[src/rtl/series_pkg.sv]
// Shared constants and FSM state encoding for the series-accumulator bus driver.
package series_pkg;

    localparam int NIB_W           = 4;
    localparam int N_W             = 4;
    localparam int RES_W_DEF       = 16;
    localparam int TIMEOUT_CYC_DEF = 255;

    typedef enum logic [2:0] {
        S_IDLE,
        S_SEND_N,
        S_SEND_X,
        S_START,
        S_WAIT,
        S_HOLD
    } state_t;

endpackage

[src/rtl/series_bus_driver_nibble_serializer.sv]
// Holds a latched x operand and presents it one nibble at a time, MSB first,
// with a flag marking the final nibble.
module nibble_serializer
    import series_pkg::*;
#(
    parameter int NIBBLES = 2
) (
    input  logic                     clk,
    input  logic                     rst,
    input  logic                     load,
    input  logic                     shift,
    input  logic [NIB_W*NIBBLES-1:0] x_in,
    output logic [NIB_W-1:0]         nibble,
    output logic                     last
);

    localparam int X_W   = NIB_W * NIBBLES;
    localparam int CNT_W = (NIBBLES > 1) ? $clog2(NIBBLES) : 1;

    logic [X_W-1:0]   sr;
    logic [CNT_W-1:0] cnt;

    // NOTE: sequential state is written with non-blocking assignments only, so
    // every register samples its inputs from before the clock edge.
    always_ff @(posedge clk or negedge rst) begin
        if (!rst) begin
            sr  <= '0;
            cnt <= '0;
        end else if (load) begin
            sr  <= x_in;
            cnt <= '0;
        end else if (shift) begin
            sr  <= sr << NIB_W;
            cnt <= cnt + CNT_W'(1);
        end
    end

    assign nibble = sr[X_W-1 -: NIB_W];
    assign last   = (cnt == CNT_W'(NIBBLES - 1));

endmodule

[src/rtl/series_bus_driver.sv]
// Initiator for the nibble-bus load protocol: serialises {n, x}, pulses start,
// waits for done and returns the result. Optional WAIT timeout: SERIES_TIMEOUT_EN.
module series_bus_driver
    import series_pkg::*;
#(
    parameter int X_NIBBLES   = 2,
    parameter int RES_W       = RES_W_DEF,
    parameter int TIMEOUT_CYC = TIMEOUT_CYC_DEF
) (
    input  logic                       clk,
    input  logic                       rst,
    input  logic                       req_valid,
    output logic                       req_ready,
    input  logic [NIB_W*X_NIBBLES-1:0] req_x,
    input  logic [N_W-1:0]             req_n,
    output logic [NIB_W-1:0]           in_bus,
    output logic                       n_reg_en,
    output logic                       x_reg_en,
    output logic                       start,
    input  logic                       done,
    input  logic [RES_W-1:0]           result,
    output logic                       resp_valid,
    input  logic                       resp_ready,
    output logic [RES_W-1:0]           resp_data,
    output logic                       resp_err
);

    state_t           state, state_nx;
    logic [N_W-1:0]   n_q;
    logic [NIB_W-1:0] x_nibble;
    logic             x_last;
    logic             accept, shift, capture, timeout;

    nibble_serializer #(.NIBBLES(X_NIBBLES)) u_ser (
        .clk    (clk),
        .rst    (rst),
        .load   (accept),
        .shift  (shift),
        .x_in   (req_x),
        .nibble (x_nibble),
        .last   (x_last)
    );

`ifdef SERIES_TIMEOUT_EN
    logic [7:0] wait_cnt;
    logic       err_q;

    always_ff @(posedge clk or negedge rst) begin
        if (!rst) begin
            wait_cnt <= '0;
            err_q    <= 1'b0;
        end else begin
            if (state == S_START)     wait_cnt <= '0;
            else if (state == S_WAIT) wait_cnt <= wait_cnt + 8'd1;

            if (capture)                                err_q <= !done;
            else if (state == S_HOLD && resp_ready)     err_q <= 1'b0;
        end
    end

    assign timeout  = (state == S_WAIT) && (wait_cnt == 8'(TIMEOUT_CYC - 1));
    assign resp_err = err_q;
`else
    assign timeout  = 1'b0;
    assign resp_err = 1'b0;
`endif

    always_ff @(posedge clk or negedge rst) begin
        if (!rst) begin
            state     <= S_IDLE;
            n_q       <= '0;
            resp_data <= '0;
        end else begin
            state <= state_nx;
            if (accept)  n_q       <= req_n;
            // A timeout completes the response with an all-zero payload.
            if (capture) resp_data <= done ? result : '0;
        end
    end

    // NOTE: every output of this block gets a default before the case, so no
    // path leaves a signal unassigned and no latch is inferred.
    always_comb begin
        state_nx   = state;
        req_ready  = 1'b0;
        resp_valid = 1'b0;
        in_bus     = '0;
        n_reg_en   = 1'b0;
        x_reg_en   = 1'b0;
        start      = 1'b0;
        accept     = 1'b0;
        shift      = 1'b0;
        capture    = 1'b0;
        unique case (state)
            S_IDLE: begin
                req_ready = 1'b1;
                if (req_valid) begin
                    accept   = 1'b1;
                    state_nx = S_SEND_N;
                end
            end
            S_SEND_N: begin
                in_bus   = n_q;
                n_reg_en = 1'b1;
                state_nx = S_SEND_X;
            end
            S_SEND_X: begin
                in_bus   = x_nibble;
                x_reg_en = 1'b1;
                shift    = 1'b1;
                if (x_last) state_nx = S_START;
            end
            S_START: begin
                start    = 1'b1;
                state_nx = S_WAIT;
            end
            S_WAIT: begin
                if (done || timeout) begin
                    capture  = 1'b1;
                    state_nx = S_HOLD;
                end
            end
            S_HOLD: begin
                resp_valid = 1'b1;
                if (resp_ready) state_nx = S_IDLE;
            end
            default: state_nx = S_IDLE;
        endcase
    end

endmodule

[config.mk]
export PLATFORM = asap7
export DESIGN_NAME = series_bus_driver
export DESIGN_NICKNAME = d
export VERILOG_FILES = /design/src/rtl/series_pkg.sv /design/src/rtl/series_bus_driver_nibble_serializer.sv /design/src/rtl/series_bus_driver.sv
export SDC_FILE = /design/constraint.sdc
export NUM_CORES = 1
export LEC_CHECK = 0
export ABC_AREA = 1
export ABC_CLOCK_PERIOD_IN_PS = 316
export BUFFER_PORTS_ARGS = -buffer_cell BUFx2_ASAP7_75t_R
export CORE_MARGIN = 1
export CORE_UTILIZATION = 51
export CORNER = TC
export CTS_CLUSTER_SIZE = 10
export DETAILED_ROUTE_END_ITERATION = 10
export MAX_ROUTING_LAYER = M5
export PLACE_DENSITY = 0.8
export SYNTH_ARGS = -nofsm -noshare
export SYNTH_HDL_FRONTEND = slang
export SYNTH_SLANG_ARGS = --single-unit
[constraint.sdc]
# times in ps, capacitances in fF
create_clock -name clk -period 316 [get_ports clk]
set_input_delay 63.2 -clock clk [delete_from_list [all_inputs] [get_ports clk]]
set_output_delay 63.2 -clock clk [all_outputs]
set_load 1 [all_outputs]
-- After elaboration in Yosys (flattened, before gate mapping)
Cells that the tools add are included.
- bits in writable memories: 0
- logic and storage cells: 38
- input bits: 33
- output and inout bits: 26
- bits in latches: 0
- memories: 0
- bits in registers: 32
- bits in read-only memories: 0
- magnitude comparators: 0
- reduce and logical (&&, ||, !) cells: 3
- muxes and demuxes: 20
- shift-type cells: 0
- multiply operators: 0
- bitwise operators: 0
- equality and inequality tests: 9
- add/subtract/negate cells: 1
- div/mod/pow operators: 0
- operators with widths (kind ; number):
    $pmux W3 S6 ; 1
    $mux W16 ; 1
    $mux W8 ; 2
    $mux W3 ; 4
    $mux W1 ; 11
    $pmux W4 S2 ; 1
    $eq A3 B2 Y1 const B ; 2
    $eq A3 B3 Y1 const B ; 2
    $ne A2 B2 Y1 const B ; 3
    $reduce_and A4 Y1 ; 1
    $eq A3 B1 Y1 const B ; 1
    $logic_not A3 Y1 ; 1
    $ne A2 B1 Y1 const B ; 1
    $reduce_bool A2 Y1 ; 1
    $add A1 B1 Y1 const B ; 1

-- Longest topological paths before layout
- depth after elaboration: 4
- depth in mapped cells: 7
- depth with buffers taken out: 6

-- By module
From an unflattened synthesis, not the netlist that was laid out.
- cell total of the unflattened synthesis: 189
- area, all modules: 26.229 µm²
- by module, submodules not included (module ; times used ; cells an instance ; area each (µm²)):
    series_bus_driver ; 1 ; 136 ; 18.969
    nibble_serializer ; 1 ; 53 ; 7.261

-- Worst setup path after synthesis
No wires, ideal clock.
- path kind: register to output
- start: reg state[0]
- end: out in_bus[0]
- data arrival time: 193.8 ps
- buffers on the path: 0
- data required time: 252.8 ps
- stages on the path, launching flop included: 5
- slack: 59.0 ps
- cell sequence: DFFASRHQNx1 > NAND2x2 > NOR2x2 > INVx1 > OAI22x1
- cells in the longest elaborated chain, start to end: 2
- elaborated cells between the ends (all ways): 3
- classes of those cells: eq/ne (2); mux (1)
- RTL lines (element ; RTL line ; source):
    start: declaration ; series_bus_driver.sv:28 ; state_t state, state_nx;
    start signal: assignment ; series_bus_driver.sv:74 ; state <= state_nx;
    $eq A3 B2 Y1 / $eq A3 B1 Y1 (equally long branches) ; series_bus_driver.sv:94 ; unique case (state)
    $pmux W4 S2 (*) ; series_bus_driver.sv:94 ;
    end: declaration ; series_bus_driver.sv:16 ; output logic [NIB_W-1:0] in_bus,
Mark *: on every way between the ends. The rest lies on a longest branch, timed or not.

-- Final worst setup path
- start: reg state[0]
- end: out in_bus[2]
The elaborated chain is that of the path after synthesis.

==> run summary <==
The clock tree skew after final layout came out at 4.57 ps. The number of failing hold endpoints at the final stage came to 0. The total cell area at the placement stage is about 30 um2.

Measured against its own limit, the worst slew margin works out to 0.569. The number of global-route vias before repair came out at between 1500 and 2000. For this run, the post-layout net count is between 200 and 300. The first global-routing pass estimated 699 um of wire. The vertical extent of the die came out at 8.76 um.

The cell area power density came out at 20400 nW/um2. TritonCTS built the clock tree. The logic gate share of total power is 0.505. The final number of max-transition violations came out at 0. The repair_antennas step left the layout with diodes totalling 0.

Relative to the synthesized area, the layout overhead comes to 33.9%. The power share of the sequential group came out at 0.379. The fraction of power consumed by the clock network is 0.116. After detailed routing, the M3 layer carries between 150 and 200 um of wire.

The class of the tightest hold or removal check is primary input to register. The cell internal power dissipation came out at 0.401 mW. The placer congestion estimate came out at 0.553. The endpoint identified for the worst register-to-register timing path is resp_data[3]$_DFFE_PN0P_. The warning count from the yosys run came out at 1. The worst path in the final design needs a cycle of 307 ps, including I/O delays and setup. The synthesized design spends more area on one cell type than any other, namely DFFASRHQNx1_ASAP7_75t_R.

The number of buffers on the longest clock path is 2. The number of cells on the worst hold path is 3. The residual overflow from global routing is 0. The final design instance area without fill is ~31 um2. The peak per-stage delay on the critical path came out at 78 ps. The storage element area is 12.1 um2. The initial detailed-routing violation count is 39.

The insertion delay to the later sink of the worst-skew pair is roughly 49 ps. Data on the critical path is required at its endpoint by 253 ps. Summing all multi-input logic gate instances after layout gives 8.97 um2. The first-pass detailed-route iteration total came out at 2.

The die width is 8.76 um. The maximum fanout encountered on the critical timing path came out at 5. STA classifies the critical path startpoint as a register. Setup violations remaining at the end of the flow were counted as 0. Counting every instance in the synthesized netlist gives approximately 160. The switching power total is 0.237 mW.

In this run, synthesis produced a sequential element count of 32. The number of inserted filler cells in the final layout came out at 236. The total of hold buffers inserted after clock tree synthesis came out at 0. The share of synthesized registers carrying an async set or reset is 1.00. The worst register-to-register path begins at state[0]$_DFFE_PN0P_. Counting cells, the worst reg-to-reg path comes to 6. The number of vias in the routed layout came out at ~1700.

The share of synthesized area in the top cell type comes to 0.520. After legalization and detailed placement, the total HPWL measured 321 um. The critical path contains buffers and inverters numbering 3 combined. The total placed cells including tap cells came out at 289. The signal on the critical path passes through INVx1 -> NAND2x1 -> NOR2x1 -> INVx2 -> OAI22x1 -> BUFx2.

The total wire length is 424 um. STA classifies the critical path endpoint as a primary output. Clock-pin slew was measured on the worst setup and hold paths at 28 ps. Across the VDD grid, the largest voltage drop is 3.54 mV. The highest-delay cell along the critical path is DFFASRHQNx1_ASAP7_75t_R. The cell area after synthesis is around 23 um2.

The remaining antenna violation count came out at 0. Pin placement for this block handled 59 I/O pins. The main flop type after synthesis is DFFASRHQNx1_ASAP7_75t_R.

Adding up every negative setup slack in the final design gives 0 ps. For this run, the register share of the synthesized area comes to 0.520. Of the total power, the share spent switching nets is 0.372. The number of library cell types mapped by synthesis came out at 24. The analysis attributes to cell leakage a power of between 20 and 25 nW. The count of max-cap constraint violations came out at 0. The M2 layer wirelength in the final routing came out at 151 um.

The die area came out at approximately 77 um2. Ranked by total cell area, the synthesized netlist is headed by DFFASRHQNx1_ASAP7_75t_R 52%, NAND2x1_ASAP7_75t_R 11%, OA21x2_ASAP7_75t_R 7.0%. The transition time of the tightest slew-check pin is roughly 140 ps. The number of buffers created by CTS is 5. The number of vias per cell came out at between 5 and 6. The total of buffers placed on input and output ports came out at 57. The clock drives 32 sinks. The average cell area after synthesis came out at 0.148 um2. The area of the core is 43.4 um2. Of the available clock period, the critical path in the final layout requires 0.972. In the routed design, unresolved DRC markers number 0. The H-tree level count came out at 2. The run finished with clean final reports. The master cell of the clock root buffer is BUFx2_ASAP7_75t_R. The starting utilization of the core area came out at 0.537. The final non-filler cell total came out at 305.

Ranked by instance count, the synthesized netlist is headed by 32 x DFFASRHQNx1_ASAP7_75t_R, 32 x INVx1_ASAP7_75t_R, 29 x NAND2x1_ASAP7_75t_R. Grouping stages by cell kind, the critical path spends the most delay in flip-flops. After floorplanning, the core was divided into 24 placement rows. The pin count of the biggest net entering global routing came out at 33. The worst hold path endpoint is u_ser.sr[4]$_DFFE_PN0P_. The startpoint of the lowest-slack hold path is req_x[4]. STA puts the critical path data arrival time at 244 ps. The routed length per placed instance is 1.39 um. The maximum operating frequency came out at roughly 3300 MHz. The routed design uses 37 um of M4 wire. The critical path is of the register to primary output type. The register-to-register setup slack came out at 43 ps. The fraction of layout cells with a size suffix above 1 came out at 0.401.

The global-route usage over all layers came out at 0.0939.
## cells by family (layout without fill, tap and decap cells)
kind of cell | Yosys count | in the layout | share of synthesized area
AND/OR/NAND/NOR | 48 | 48 | 0.199
buffers and inverters | 39 | 107 | 0.0913
AO/OA/AOI/OAI | 37 | 37 | 0.185
flip-flops | 32 | 32 | 0.520
other | 2 | 33 | 0.00375
## stage by stage
stage	hold WS (ps)	worst slack (ps)	power, mW	utilization
after floorplan	42.0	59.0	0.472	-
after global placement	70.2	16.1	0.539	0.684
after detailed placement	70.4	12.7	0.542	0.684
after CTS	26.1	5.75	0.630	0.713
after global routing	22.6	-0.723	0.662	0.719
final	27.4	8.81	0.638	0.719
## worst max-delay path by stage
| stage | to | startpoint | depth (start not counted) |
|---|---|---|---|
| 3_5_place_dp | in_bus[2] | state[2]$_DFFE_PN0P_ | 5 |
| 6_report | in_bus[2] | state[0]$_DFFE_PN0P_ | 6 |
| 5_1_grt | in_bus[0] | state[0]$_DFFE_PN0P_ | 6 |
| 2_1_floorplan | in_bus[0] | state[0]$_DFFE_PN0P_ | 4 |
| 4_1_cts | in_bus[2] | state[0]$_DFFE_PN0P_ | 6 |
| 3_3_place_gp | in_bus[2] | state[2]$_DFFE_PN0P_ | 5 |
## cell type report
cell class              instances  area share
multi-input cells              85       0.287
clock buffers                   7      0.0229
inverters                      32      0.0462
tie cells                      33      0.0462
repair buffers                 68       0.164
well taps                      48      0.0448
flip-flops and latches         32       0.389
## power by group through the flow
stage               sequential (mW)  combinational (mW)  clock [mW]
global placement              0.248               0.291           0
finish                        0.242               0.322      0.0741
CTS                           0.242               0.313      0.0751
floorplan                     0.241               0.231           0
detailed placement            0.249               0.293           0
global route                  0.246               0.338      0.0790
## metal layers
| layer | vias to the layer above | track usage | part of all wire |
|---|---|---|---|
| M1 | 650 | - | - |
| M2 | 864 | 0.150 | 0.36 |
| M3 | 97 | 0.129 | 0.47 |
| M4 | 41 | 0.0365 | 0.087 |
| M5 | 0 | 0.0426 | 0.083 |
| M6 | 0 | - | 0 |
| M7 | - | - | 0 |
## layout by cell type, fill, tap and decap left out, drive strengths merged
master      n
NAND2      30
NOR3        3
AO21        5
AND2        2
BUF        75
OA22        1
AOI22       4
NOR2       12
TIELO       1
DFFASRHQN  32
OR3         1
INV        32
OAI21       2
AOI21       1
OAI22       4
TIEHI      32
OA21       16
AO22        4
## worst register-to-register path, stage by stage, from the launching register on
cell	delay, ps
DFFASRHQNx1_ASAP7_75t_R	78
BUFx3_ASAP7_75t_R	27
NAND2x1_ASAP7_75t_R	16
OR3x1_ASAP7_75t_R	32
BUFx3_ASAP7_75t_R	43
NAND2x1_ASAP7_75t_R	36
OA21x2_ASAP7_75t_R	25
## registers in the layout (all words and copies together), names as in the netlist
signal	cells
n_q	4
resp_data	16
state	3
u_ser.last	1
u_ser.sr	8
## timing repair
action,CTS,global route
gates resized for setup,2,1
setup endpoints to repair,4,4
pin swaps,1,1
setup buffers,6,3
No activity file was read; power rests on OpenSTA's default activity.
